### config.mk
export PLATFORM = asap7
export DESIGN_NAME = fe_req_mux
export DESIGN_NICKNAME = d
export VERILOG_FILES = /design/src/rtl/fe_req_mux.sv
export SDC_FILE = /design/constraint.sdc
export NUM_CORES = 1
export LEC_CHECK = 0
export BUFFER_PORTS_ARGS = -buffer_cell BUFx4_ASAP7_75t_R
export CAP_MARGIN = 20
export CORE_MARGIN = 0.75
export CORE_UTILIZATION = 40
export CORNER = BC
export DETAILED_ROUTE_END_ITERATION = 8
export GPL_ROUTABILITY_DRIVEN = 0
export GPL_TIMING_DRIVEN = 0
export SLEW_MARGIN = 40
export SYNTH_ARGS = -nofsm -noshare
export SYNTH_HDL_FRONTEND = slang
export SYNTH_SLANG_ARGS = --single-unit
export TNS_END_PERCENT = 20
### constraint.sdc
# times in ps, capacitances in fF
create_clock -name clk -period 210 [get_ports clk]
set_input_delay 21 -clock clk [delete_from_list [all_inputs] [get_ports clk]]
set_output_delay 21 -clock clk [all_outputs]
set_load 1 [all_outputs]
### src/rtl/fe_req_mux.sv
// ============================================================================
// fe_req_mux: synchronised, masked, prioritised device request collector.
// Optional FE_REQ_MUX_ROTATE_EN selects round-robin instead of fixed priority.
// Rev 1.0
// ============================================================================
`default_nettype none

module fe_req_mux #(
  parameter int NCH         = 8,
  parameter int SYNC_STAGES = 2,
  parameter int EDGE_MODE   = 1,
  parameter int PRESC       = 1000,
  parameter int STRETCH     = 15
) (
  input  logic            clk,
  input  logic            reset,
  input  logic [NCH-1:0]  rq_in,
  input  logic [NCH-1:0]  mask,
  input  logic            pend_ack,
  input  logic            ovr_clr,
  output logic [31:0]     req_word,
  output logic            pend_valid,
  output logic [4:0]      pend_chan,
  output logic [NCH-1:0]  overrun,
  output logic [NCH-1:0]  led
);

  localparam int          PW  = (PRESC > 1) ? $clog2(PRESC) : 1;
  localparam logic [3:0]  STR = 4'(STRETCH);

  logic [NCH-1:0] sync_q [SYNC_STAGES];
  logic [NCH-1:0] s;
  logic [NCH-1:0] pending;
  logic [NCH-1:0] qual;
  logic [NCH-1:0] ack_vec;
  logic           accept;

  always_ff @(posedge clk or posedge reset) begin
    if (reset) begin
      for (int k = 0; k < SYNC_STAGES; k++) sync_q[k] <= '0;
    end else begin
      sync_q[0] <= rq_in;
      for (int k = 1; k < SYNC_STAGES; k++) sync_q[k] <= sync_q[k-1];
    end
  end
  assign s = sync_q[SYNC_STAGES-1];

  assign qual   = pending & mask;
  assign accept = pend_ack & pend_valid & (EDGE_MODE != 0);

  always_comb begin
    ack_vec = '0;
    for (int i = 0; i < NCH; i++)
      ack_vec[i] = accept & (pend_chan == 5'(i));
  end

  generate
    if (EDGE_MODE != 0) begin : g_edge
      logic [NCH-1:0] prev;
      logic [NCH-1:0] pend_q;
      logic [NCH-1:0] ovr_q;
      logic [NCH-1:0] rise;

      assign rise = s & ~prev;

      // A rise on the acked channel re-arms it; it is not an overrun.
      always_ff @(posedge clk or posedge reset) begin
        if (reset) begin
          prev   <= '0;
          pend_q <= '0;
          ovr_q  <= '0;
        end else begin
          prev   <= s;
          pend_q <= (pend_q & ~ack_vec) | rise;
          ovr_q  <= (ovr_clr ? '0 : ovr_q) | (rise & pend_q & ~ack_vec);
        end
      end
      assign pending = pend_q;
      assign overrun = ovr_q;
    end else begin : g_level
      wire unused_level = &{1'b0, ovr_clr, ack_vec};
      assign pending = s;
      assign overrun = '0;
    end
  endgenerate

  always_comb begin
    req_word          = '0;
    req_word[NCH-1:0] = qual;
  end

`ifdef FE_REQ_MUX_ROTATE_EN
  logic [4:0] rr;

  always_ff @(posedge clk or posedge reset) begin
    if (reset)
      rr <= '0;
    else if (accept)
      rr <= (pend_chan == 5'(NCH-1)) ? 5'd0 : pend_chan + 5'd1;
  end

  // Lowest qualifier at or above rr wins; otherwise wrap to the lowest overall.
  always_comb begin
    logic hi_found;
    logic [4:0] hi_chan;
    logic [4:0] lo_chan;
    hi_found   = 1'b0;
    hi_chan    = '0;
    lo_chan    = '0;
    pend_valid = 1'b0;
    for (int i = NCH-1; i >= 0; i--) begin
      if (qual[i]) begin
        lo_chan    = 5'(i);
        pend_valid = 1'b1;
        if (5'(i) >= rr) begin
          hi_found = 1'b1;
          hi_chan  = 5'(i);
        end
      end
    end
    pend_chan = hi_found ? hi_chan : lo_chan;
  end
`else
  always_comb begin
    pend_valid = 1'b0;
    pend_chan  = '0;
    for (int i = NCH-1; i >= 0; i--) begin
      if (qual[i]) begin
        pend_valid = 1'b1;
        pend_chan  = 5'(i);
      end
    end
  end
`endif

  logic [PW-1:0] prsc;
  logic          tick;
  logic [3:0]    cnt [NCH];

  assign tick = (prsc == PW'(PRESC-1));

  always_ff @(posedge clk or posedge reset) begin
    if (reset) begin
      prsc <= '0;
      for (int i = 0; i < NCH; i++) cnt[i] <= '0;
    end else begin
      prsc <= tick ? '0 : prsc + 1'b1;
      for (int i = 0; i < NCH; i++) begin
        if (pending[i])
          cnt[i] <= STR;
        else if (tick && cnt[i] != 4'd0)
          cnt[i] <= cnt[i] - 4'd1;
      end
    end
  end

  always_comb begin
    led = '0;
    for (int i = 0; i < NCH; i++)
      led[i] = pending[i] | (cnt[i] != 4'd0);
  end

endmodule

`default_nettype wire

### After elaboration in Yosys (flattened, before gate mapping)

Cells that the tools add are included.

* output and inout port bits: 54
* flip-flop bits (word level): 82
* logic and storage cells: 116
* bits of input ports: 20

* bitwise gates (word level): 26
* reductions and logical operators: 25
* multiplexer cells: 34
* equal/unequal tests: 8
* add/subtract/negate cells: 9

Operators with widths (count)
* $mux 4: 16
* $and 8x8->8: 5
* $mux 5: 7
* $reduce_bool 4->1: 8
* $sub 4x1->4 const B: 8
* $eq 5x3->1 const B: 4
* $not 8->8: 2
* $or 8x8->8: 2
* $reduce_bool 2->1: 8
* $add 10x1->10 const B: 1
* $eq 10x10->1 const B: 1
* $eq 5x2->1 const B: 2
* $mux 10: 1
* $and 1x1->1: 9
* $logic_and 1x1->1: 8
* $mux 1: 8
* $mux 8: 1
* $or 1x1->1: 8
* $eq 5x1->1 const B: 1
* $logic_not 5->1: 1
* $mux 3: 1

### Longest topological paths before layout

Gate-level depths: netlist of the first run.

* depth in word-level cells: 14
* mapped depth: 6
* depth with buffers taken out: 6

### Worst setup path after synthesis of the first run

Ideal clock, no wire load.

* path type: register to register
* start point: reg prsc[6]
* end point: reg cnt[18] in the netlist's numbering
* library setup time: 14.6 ps
* arrival time: 181.2 ps
* required time: 195.4 ps
* slack: 14.2 ps
* stages on the path, launching flop included: 7
* cell sequence: DFFASRHQNx1 OR3x1 OR4x1 NOR2x2 BUFx3 AND4x1 OR3x2

* longest elaborated chain between the ends: 3

RTL lines
* from (decl): line 136 `logic [PW-1:0] prsc;`
* from (signal assigned): line 147 `prsc <= tick ? '0 : prsc + 1'b1;`
* $eq 10x10->1: line 140 `assign tick = (prsc == PW'(PRESC-1));`
* $logic_and 1x1->1: line 151 `else if (tick && cnt[i] != 4'd0)`
* $reduce_bool 2->1 (no line)
* to (signal, indexed assignment): line 152 `cnt[i] <= cnt[i] - 4'd1;`
* to (decl): line 138 `logic [3:0] cnt [NCH];`

Every way passes these cells.
A chain may end at the register's enable or synchronous reset.

### Worst setup path in the final report of the first run

* start point: reg g_edge.pend_q[5]
* end point: out pend_valid

* longest elaborated chain between the ends: 7

RTL lines
* from (decl): line 60 `logic [NCH-1:0] pend_q;`
* from (signal assigned): line 74 `pend_q <= (pend_q & ~ack_vec) | rise;`
* $and 8x8->8: line 48 `assign qual = pending & mask;`
* $mux 1 (6 in series): line 128 `if (qual[i]) begin`
* to (decl): line 22 `output logic pend_valid,`

Every way passes these cells.

==> results of run 1 <==
==> worst paths after layout <==
check | endpoint | slack [ps]
max | pend_valid | -4
min | g_edge.pend_q[1]$_DFF_PP0_ | 4
max reg2reg | cnt[29]$_DFFE_PP0P_ | 6
min reg2reg | s[4]$_DFF_PP0_ | 31
max in group asynchronous | cnt[20]$_DFFE_PP0P_ | 129
min in group asynchronous | prsc[4]$_DFF_PP0_ | 8
==> flip-flops by register name (all words and copies together), names as in the netlist <==
signal and flops:
s 8, cnt 32, prsc 10, overrun 8
g_edge.pend_q 8, g_edge.prev 8, sync_q 8
==> layout make-up <==
class,instances,area [sq um]
Timing Repair Buffer,102,9.77
Tie cell,108,4.72
Multi-Input combinational cell,200,20.8
Inverter,62,2.84
Sequential cell,82,31.1
Clock inverter,4,0.321
Fill cell,734,65.8
Tap cell,88,2.57
Clock buffer,11,1.22
Buffer,32,2.64
==> through the flow <==
stage | setup slack [ps] | util (%) | area [sq um] | hold slack [ps] | setup TNS (ps)
2_1_floorplan | 14.2 | - | 61.8 | 11.0 | 0
3_3_place_gp | -21.3 | 48.7 | 69.0 | 27.2 | -1341
3_5_place_dp | -3.90 | 49.2 | 69.7 | 27.3 | -22.1
4_1_cts | -8.88 | 52.9 | 75.0 | 0.0776 | -30.0
5_1_grt | -12.2 | 53.6 | 76.0 | 1.15 | -37.3
6_report | -3.81 | 53.6 | 76.0 | 3.56 | -5.65
==> power breakdown <==
group | internal (mW) | total, mW | switching [mW]
sequential | 0.497 | 0.512 | 0.0153
clock | 0.151 | 0.357 | 0.206
combinational | 0.109 | 0.219 | 0.110
==> layer usage <==
layer | track usage, % | up-vias
M7 | 0 | -
M6 | 0 | 0
M5 | 3.92 | 0
M4 | 1.98 | 65
M3 | 15.8 | 215
M2 | 17.3 | 2297
M1 | - | 1567
==> worst max-delay path, stage by stage, from the launching register on <==
cell,delay (ps)
DFFASRHQNx1,50
INVx2,15
AO22x2,23
OR2x2,18
OR4x1,24
BUFx4f,14
==> kinds of logic after synthesis <==
kind of cell / Yosys count / synth area share (%)
XOR/XNOR: 2 / 0.561
AND/OR/NAND/NOR: 136 / 22.3
flip-flops: 82 / 54.4
buffers and inverters: 95 / 9.39
other: 2 / 0.153
AO/OA/AOI/OAI: 62 / 13.2
==> timing repair <==
action                     CTS  global route
hold endpoints to repair    33             2
pin swaps                   26             1
hold buffers                29             1
gates resized for setup     20             2
setup buffers               13            11
setup endpoints to repair   20            23
==> cells in the final DEF, fill, tap and decap left out, drive strengths merged <==
| cell | count |
|---|---|
| XOR2 | 2 |
| OA211 | 9 |
| AOI22 | 4 |
| NOR3 | 1 |
| AOI221 | 1 |
| AND3 | 16 |
| DFFASRHQN | 82 |
| TIEHI | 82 |
| AND2 | 15 |
| AND4 | 24 |
| OR3 | 28 |
| BUF | 145 |
| OAI21 | 13 |
| INV | 66 |
| AOI21 | 15 |
| AO211 | 1 |
| OAI22 | 7 |
| OA21 | 1 |
| AO221 | 1 |
| AND5 | 1 |
| OR4 | 6 |
| AO22 | 2 |
| NOR2 | 9 |
| AO21 | 8 |
| TIELO | 26 |
| NAND2 | 31 |
| OR2 | 5 |
==> metrics.md, run 1 <==
| Metric | Value |
|---|---|
| Status | finished, violations left |
| Failing checks | negative setup slack |
| Initial Util | 40.3% |
| CP Data Arrival Time | 193 ps |
| CTS tree | done |
| Synth cell types | 31 |
| Avg Inst Size Synth | 0.151 sq um |
| CORE AREA | 142 sq um |
| Rows | 44 |
| Number of clock sinks | 82 |
| Ys flop type | DFFASRHQNx1 |
| Final Max Tran Viols | 0 |
| Diodes inserted | 0 |
| Worst setup path startpoint | g_edge.pend_q[5]$_DFF_PP0_ |
| P&R area growth vs syn | 33.0% |
| Chip width | 13.5 um |
| DP Cell Count | 621 |
| TritonCTS Buffers | 9 |
| VDD IR-drop max | 3530 uV |
| Maximum clock path buffer count | 2 |
| Die height | 13.5 um |
| Final wirelength | 1100 um |
| Final hold vios | 0 |
| Main area contributors after synthesis | DFFASRHQNx1 54%, INVx1 4.7%, NAND2x1 4.7% |
| Post-Synthesis Cells | 379 |
| Max transition margin | 83.5% |
| Post-route insts no fill | 689 |
| Final worst slack | -3.81 ps |
| Final setup violating endpoints | 2 |
| Post-DRT Antenna Nets | 0 |
| Routed wl M3 | 551 um |
| Total number of vias | 4144 |
| DIE AREA | 181 sq um |
| Crit share post-route | 102% |
| Register area share after synthesis | 54.4% |
| Vias per cell | 6.01 |
| Final nets | 617 |
| Critical path class | register to primary output |
| Post-Syn Area | 57.1 sq um |
| Clk_skew | 2.71 ps |
| Leak | 40.9 nW |
| Pwr per Cell Area | 14300 mW/mm^2 |
| Clk root buf | BUFx4 |
| Worst hold path cell count | 3 |
| Synth area leader | DFFASRHQNx1 |
| Mean routed wirelength per cell | 1.60 um |
| Share of cells above drive strength 1 | 34.9% |
| Highest metal layer with signal wires | M5 |
| Total GRT Usage | 7.92% |
| M2 wire length | 414 um |
| CTS HTree Levels | 3 |
| Ports | 74 |
| Synth top area share | 54.4% |
| Yosys synthesis warning count | 1 |
| Max Freq | 4680 MHz |
| Final min period | 214 ps |
| RSZ-0062 raised after global routing | true |
| Asr flop ratio synth | 100% |
| Largest net degree at the start of global routing | 38 |
| DRC Markers | 0 |
| Grt total ovfl | 0 |
| M4 Wirelength | 79 um |
| First-pass GRT wire length | 1770 um |
| Total power | 1.09 mW |
| Worst Max-Slew Pin Slew | 52.8 ps |
| Min-delay src | mask[1] |
| CP max FO | 6 |
| HPWL after DPL | 792 um |
| Top-count cell post-synth | DFFASRHQNx1 |
| Max cap viols | 0 |
| Synth Register Bits | 82 |
| Clock transition at path regs | 19 ps |
| R2R depth | 6 |
| Buffers on Ports | 46 |
| FF-to-FF Start | prsc[6]$_DFF_PP0_ |
| DRT Pass-1 Iters | 3 |
| Setup crit start kind | register |
| Number of global-route vias before repair | 3779 |
| Critical Path End Type | primary output |
| Starting DRT DRC Count | 81 |
| Worst-Skew Late Latency | 48 ps |
| Critical Path RT | 189 ps |
| Worst Hold Class | input pin to register |
| Most frequent cells after synthesis | 82 x DFFASRHQNx1, 62 x INVx1, 31 x NAND2x1 |
Power figures use the tool's default switching activity.
==> run 2, diff against run 1 <==
--- a/config.mk
+++ b/config.mk
@@ -7,7 +7,6 @@
 export LEC_CHECK = 0
 export BUFFER_PORTS_ARGS = -buffer_cell BUFx4_ASAP7_75t_R
 export CAP_MARGIN = 20
-export CORE_MARGIN = 0.75
 export CORE_UTILIZATION = 40
 export CORNER = BC
 export DETAILED_ROUTE_END_ITERATION = 8
==> run 2 against run 1 <==
The run still ends with negative setup slack unresolved; critical path type unchanged; critical endpoint unchanged; wire length up 2.3%; via count shrank 1.2%; worst hold slack got worse by 0.56 ps; register-to-register slack is essentially flat; non-clock buffer count fell by 2; sequential share of layout area fell by 0.23 points; cell area rose by 0.56%; clock power increased by 24%; sequential power is essentially flat; largest power group unchanged; total power increased by 7.6%.
==> metrics.md, run 2 (synthesis gave the netlist of run 1 again) <==
| Metric | Value |
|---|---|
| Worst path top cell family by delay | flip-flops |
| Largest register FFs | 32 |
| Power share of the combinational group | 18.4% |
| Chip width | 14.0 um |
| RSZ-0062 raised after global routing | true |
| Worst Max-Slew Pin Slew | 47.3 ps |
| Commonest cells after routing, fill and taps aside | 82 x DFFASRHQNx1, 82 x TIEHIx1, 58 x BUFx2 |
| Post-route insts no fill | 686 |
| Register area | 31.1 sq um |
| VDD IR-drop max | 5590 uV |
| CP max FO | 3 |
| Clk root buf | BUFx4 |
| Area taken by multi-input logic gates | 20.7 sq um |
| Starting DRT DRC Count | 83 |
| Final Core Density | 55.4% |
| Max cap viols | 0 |
| Diodes inserted | 0 |
| CTS tree | done |
| CP Data Arrival Time | 192 ps |
| Grt total ovfl | 0 |
| CTS HTree Levels | 3 |
| Final hold vios | 0 |
| Biggest regs | cnt: 32 flops, prsc: 10 flops |
| DIE AREA | 195 sq um |
| Sw frac | 27.9% |
| Mean routed wirelength per cell | 1.64 um |
| Largest net degree at the start of global routing | 38 |
| Buffers on Ports | 46 |
| CORE AREA | 138 sq um |
| Rows | 43 |
| Post-DRT Antenna Nets | 0 |
| Ports | 74 |
| Number of clock sinks | 82 |
| Max Freq | 4700 MHz |
| Int Power | 0.844 mW |
| Final min period | 213 ps |
| Number of global-route vias before repair | 3905 |
| DRC Markers | 0 |
| Final wirelength | 1130 um |
| Final nets | 615 |
| Worst path slowest cell | DFFASRHQNx1 |
| Worst Hold Class | input pin to register |
| Reg power frac | 43.7% |
| Critical Path Max Stage Delay | 51 ps |
| Largest Register | cnt |
| Max transition margin | 85.2% |
| Total number of vias | 4096 |
| Clock transition at path regs | 19 ps |
| Setup crit start kind | register |
| Clk pwr share | 37.9% |
| Maximum clock path buffer count | 2 |
| Failing checks | negative setup slack |
| First-pass GRT wire length | 1820 um |
| HPWL after DPL | 812 um |
| Total GRT Usage | 7.41% |
| Pwr per Cell Area | 15300 mW/mm^2 |
| TritonCTS Buffers | 9 |
| Initial Util | 41.4% |
| Critical Path RT | 189 ps |
| Final Max Tran Viols | 0 |
| Final worst slack | -2.70 ps |
| CP cell instances | INVx2, AO22x2, OR2x2, OR4x1, BUFx4f |
| Crit path buffers/inverters | 2 |
| DP Cell Count | 619 |
| Switch Pwr | 0.326 mW |
| P&R area growth vs syn | 33.7% |
| Total power | 1.17 mW |
| Filler cells | 756 |
| DRT Pass-1 Iters | 4 |
| Die height | 14.0 um |
| Critical Path End Type | primary output |
| Critical path class | register to primary output |
| Crit share post-route | 101% |
| Status | finished, violations left |
| Vias per cell | 5.97 |
| Worst-Skew Late Latency | 48 ps |
| Leak | 41.3 nW |
| Clk_skew | 3.26 ps |
| Share of cells above drive strength 1 | 34.7% |
| Final setup violating endpoints | 1 |
==> run 2: final cells by class <==
| type | instances | share of cell area, % |
|---|---|---|
| Sequential cell | 82 | 40.7 |
| Multi-Input combinational cell | 200 | 27.1 |
| Timing Repair Buffer | 99 | 12.6 |
| Tie cell | 108 | 6.18 |
| Inverter | 62 | 3.74 |
| Buffer | 33 | 3.68 |
| Tap cell | 86 | 3.28 |
| Clock buffer | 14 | 2.52 |
| Clock inverter | 2 | 0.210 |
==> run 2: worst min-delay path: cells and delay by family <==
family / cells / cell delay [ps]
buffers and inverters: 1 / 16
AOI/OAI and AO/OA: 1 / 7
and+or+nand+nor: 1 / 20
==> run 2: final timing paths <==
path | from | endpoint | slack (ps) | cells past startpoint
max in group asynchronous | reset | cnt[28]$_DFFE_PP0P_ | 156 | 5
worst min register to register | sync_q[14]$_DFF_PP0_ | s[6]$_DFF_PP0_ | 30 | 1
worst min-delay path | mask[1] | g_edge.pend_q[1]$_DFF_PP0_ | 3 | 3
min in group asynchronous | reset | sync_q[15]$_DFF_PP0_ | 4 | 4
worst max-delay path | g_edge.pend_q[5]$_DFF_PP0_ | pend_valid | -3 | 5
worst max register to register | prsc[7]$_DFF_PP0_ | cnt[22]$_DFFE_PP0P_ | 6 | 6
==> run 2: routing by layer <==
layer	wire length (um)	track usage, %	up-vias
M6	0	0	0
M7	0	0	-
M1	-	-	1564
M3	560	14.5	208
M4	92	2.41	55
M2	426	16.3	2269
M5	49	3.32	0
==> run 2: through the flow <==
stage / area [sq um] / hold WS [ps] / worst slack, ps / TNS [ps]
after CTS: 76.1 / 0.892 / -3.00 / -3.23
after detailed placement: 69.6 / 27.3 / 0.221 / 0
after floorplan: 61.8 / 11.0 / 14.2 / 0
after global placement: 69.0 / 27.3 / -21.1 / -1362
final: 76.4 / 3.00 / -2.70 / -2.70
after global routing: 76.4 / 0.0933 / -9.69 / -33.5
==> run 2: what timing repair did <==
item,in CTS,in global routing
setup buffers,20,1
hold buffers,29,1
pin swaps,7,5
setup endpoints to repair,13,16
hold endpoints to repair,27,1
gates cloned,0,0
gates resized for setup,20,3
==> run 2: power by group through the flow <==
stage | clock (mW) | combinational (mW) | sequential (mW)
after floorplan | 0 | 0.109 | 0.530
after global placement | 0 | 0.163 | 0.535
after detailed placement | 0 | 0.170 | 0.530
after CTS | 0.451 | 0.213 | 0.511
after global routing | 0.468 | 0.227 | 0.512
final | 0.444 | 0.215 | 0.511
==> run 3, diff against run 2 <==
==> constraint.sdc (replaced) <==
# times in ps, capacitances in fF
create_clock -name clk -period 198 [get_ports clk]
set_input_delay 19.8 -clock clk [delete_from_list [all_inputs] [get_ports clk]]
set_output_delay 19.8 -clock clk [all_outputs]
set_load 1 [all_outputs]
==> run 3 against run 2 <==
The run still ends with negative setup slack unresolved; cell area rose by 1.5%; wire length rose by 2.0%; sequential share of layout area fell by 0.58 points; sequential cell count did not move; clock power rose by 6.3%; critical path depth did not move; non-clock buffer count rose by 8; global-route usage rose by 0.13 points; die area did not move; worst setup slack got worse by 9.9 ps; combinational power rose by 8%; largest power group unchanged.
==> metrics.md, run 3 (synthesis gave the netlist of run 1 again) <==
| Metric | Value |
|---|---|
| Status | finished, violations left |
| Failing checks | negative setup slack |
| M4 Wirelength | 95 um |
| Critical Path End Type | primary output |
| First-pass GRT wire length | 1850 um |
| Worst Max-Slew Pin Slew | 46.0 ps |
| Area taken by multi-input logic gates | 20.9 sq um |
| Max cap viols | 0 |
| CP Data Arrival Time | 191 ps |
| Clk_skew | 2.98 ps |
| Final setup violating endpoints | 5 |
| Chip width | 14.0 um |
| Diodes inserted | 0 |
| Routed wl M3 | 577 um |
| Buffers on Ports | 46 |
| Int Power | 0.898 mW |
| Fin area | 77.5 sq um |
| Share of cells above drive strength 1 | 35.7% |
| Largest net degree at the start of global routing | 38 |
| Largest register FFs | 32 |
| Pwr per Cell Area | 16100 mW/mm^2 |
| R2R Setup Slk | 1 ps |
| CORE AREA | 138 sq um |
| FF-to-FF Start | prsc[7]$_DFF_PP0_ |
| Ports | 74 |
| Worst Hold Class | input pin to async pin |
| Final min period | 211 ps |
| RSZ-0062 raised after global routing | true |
| CTS HTree Levels | 3 |
| Clk root buf | BUFx4 |
| Commonest cells after routing, fill and taps aside | 82 x DFFASRHQNx1, 82 x TIEHIx1, 60 x BUFx2 |
| Final hold vios | 0 |
| Clk pwr share | 37.9% |
| Crit share post-route | 106% |
| Number of clock sinks | 82 |
| VDD IR-drop max | 5950 uV |
| Worst-Skew Late Latency | 48 ps |
| Max Freq | 4750 MHz |
| Setup crit start kind | register |
| Final nets | 623 |
| Final worst slack | -12.6 ps |
| DRT Pass-1 Iters | 4 |
| Sw frac | 27.9% |
| Biggest regs | cnt: 32 flops, prsc: 10 flops |
| Area after DPL | 69.6 sq um |
| Die height | 14.0 um |
| R2R depth | 7 |
| TritonCTS Buffers | 9 |
| Reg power frac | 43.5% |
| Total GRT Usage | 7.54% |
| P&R area growth vs syn | 35.6% |
| Starting DRT DRC Count | 72 |
| Leak | 42.9 nW |
| Initial Util | 41.4% |
| Maximum clock path buffer count | 2 |
| Pre-CTS setup slack | -11.8 ps |
| DIE AREA | 195 sq um |
| Final Max Tran Viols | 0 |
| Grt total ovfl | 0 |
| Worst R2R End | cnt[14]$_DFFE_PP0P_ |
| Total number of vias | 4129 |
| Critical path class | register to primary output |
| Rows | 43 |
| Critical Path RT | 178 ps |
| Clock transition at path regs | 19 ps |
| Mean routed wirelength per cell | 1.66 um |
| CP max FO | 3 |
| M2 wire length | 430 um |
| Register area | 31.1 sq um |
| Post-DRT Antenna Nets | 0 |
| CTS tree | done |
| Filler cells | 759 |
| Power share of the combinational group | 18.6% |
| Number of global-route vias before repair | 3932 |
| HPWL after DPL | 812 um |
| DRC Markers | 0 |
| Vias per cell | 5.95 |
| Largest Register | cnt |
| Final wirelength | 1150 um |
| Switch Pwr | 0.348 mW |
| Hold_ws | 3.23 ps |
| Max transition margin | 85.6% |
[run 3: cell types whose count changed in the layout (fill, tap and decap cells not counted), moves of 2 or more]
cell	change
AND2x4	+3
BUFx4f	-3
BUFx3	+6
BUFx6f	+2
AND2x2	-3
BUFx2	+2
[run 3: stage by stage]
step	std cells	utilization [%]	total power, mW	setup TNS, ps
after floorplan	485	-	0.678	0
after global placement	617	50.0	0.740	-2388
after detailed placement	619	50.5	0.742	-153
after CTS	690	55.8	1.25	-44.4
after global routing	694	56.2	1.28	-164
final	694	56.2	1.25	-38.4
[run 3: how the worst max path moves through the flow]
| stage | from | to | slack, ps | cells after the start |
|---|---|---|---|---|
| after CTS | g_edge.pend_q[5]$_DFF_PP0_ | pend_valid | -14 | 5 |
| after floorplan | prsc[6]$_DFF_PP0_ | cnt[18]$_DFFE_PP0P_ | 2 | 6 |
| final | g_edge.pend_q[5]$_DFF_PP0_ | pend_valid | -13 | 5 |
| after global routing | g_edge.pend_q[5]$_DFF_PP0_ | pend_valid | -20 | 5 |
| after global placement | reset | cnt[31]$_DFFE_PP0P_ | -32 | 2 |
| after detailed placement | prsc[7]$_DFF_PP0_ | cnt[25]$_DFFE_PP0P_ | -12 | 6 |
[run 3: timing repair]
| action | in CTS | in global routing |
|---|---|---|
| hold buffers | 32 | 0 |
| hold endpoints to repair | 28 | 0 |
| resized for setup | 29 | 4 |
| setup buffers | 22 | 5 |
| pin swaps | 11 | 25 |
| setup endpoints to repair | 35 | 36 |
| cloned | 1 | 0 |
[run 3: critical path, cell delays in order (launching register included)]
cell and delay, ps:
DFFASRHQNx1 50, INVx2 13, AO22x2 22, OR2x2 18, OR4x1 25, BUFx4f 14
[run 3: cell type report]
type                       count  share of cell area [%]
clock inverter                 2                   0.207
clock buffer                  14                    2.48
inverter                      62                    3.69
tie                          108                    6.09
sequential                    82                    40.1
timing repair buffer         108                    13.7
buffer                        32                    3.48
tap                           86                    3.24
multi-input combinational    200                    27.0
[run 3: routing by layer]
| layer | part of all wire, % | track usage [%] | vias to the layer above |
|---|---|---|---|
| M1 | - | - | 1580 |
| M2 | 37 | 16.7 | 2286 |
| M3 | 50 | 14.8 | 208 |
| M4 | 8.3 | 2.41 | 55 |
| M5 | 4.2 | 3.28 | 0 |
| M6 | 0 | 0 | 0 |
| M7 | 0 | 0 | - |
[run 3: power groups by stage]
stage	clock network (mW)	registers [mW]	logic, mW
floorplan	0	0.562	0.116
global placement	0	0.567	0.173
detailed placement	0	0.562	0.180
CTS	0.479	0.542	0.228
global route	0.496	0.543	0.244
finish	0.472	0.542	0.232
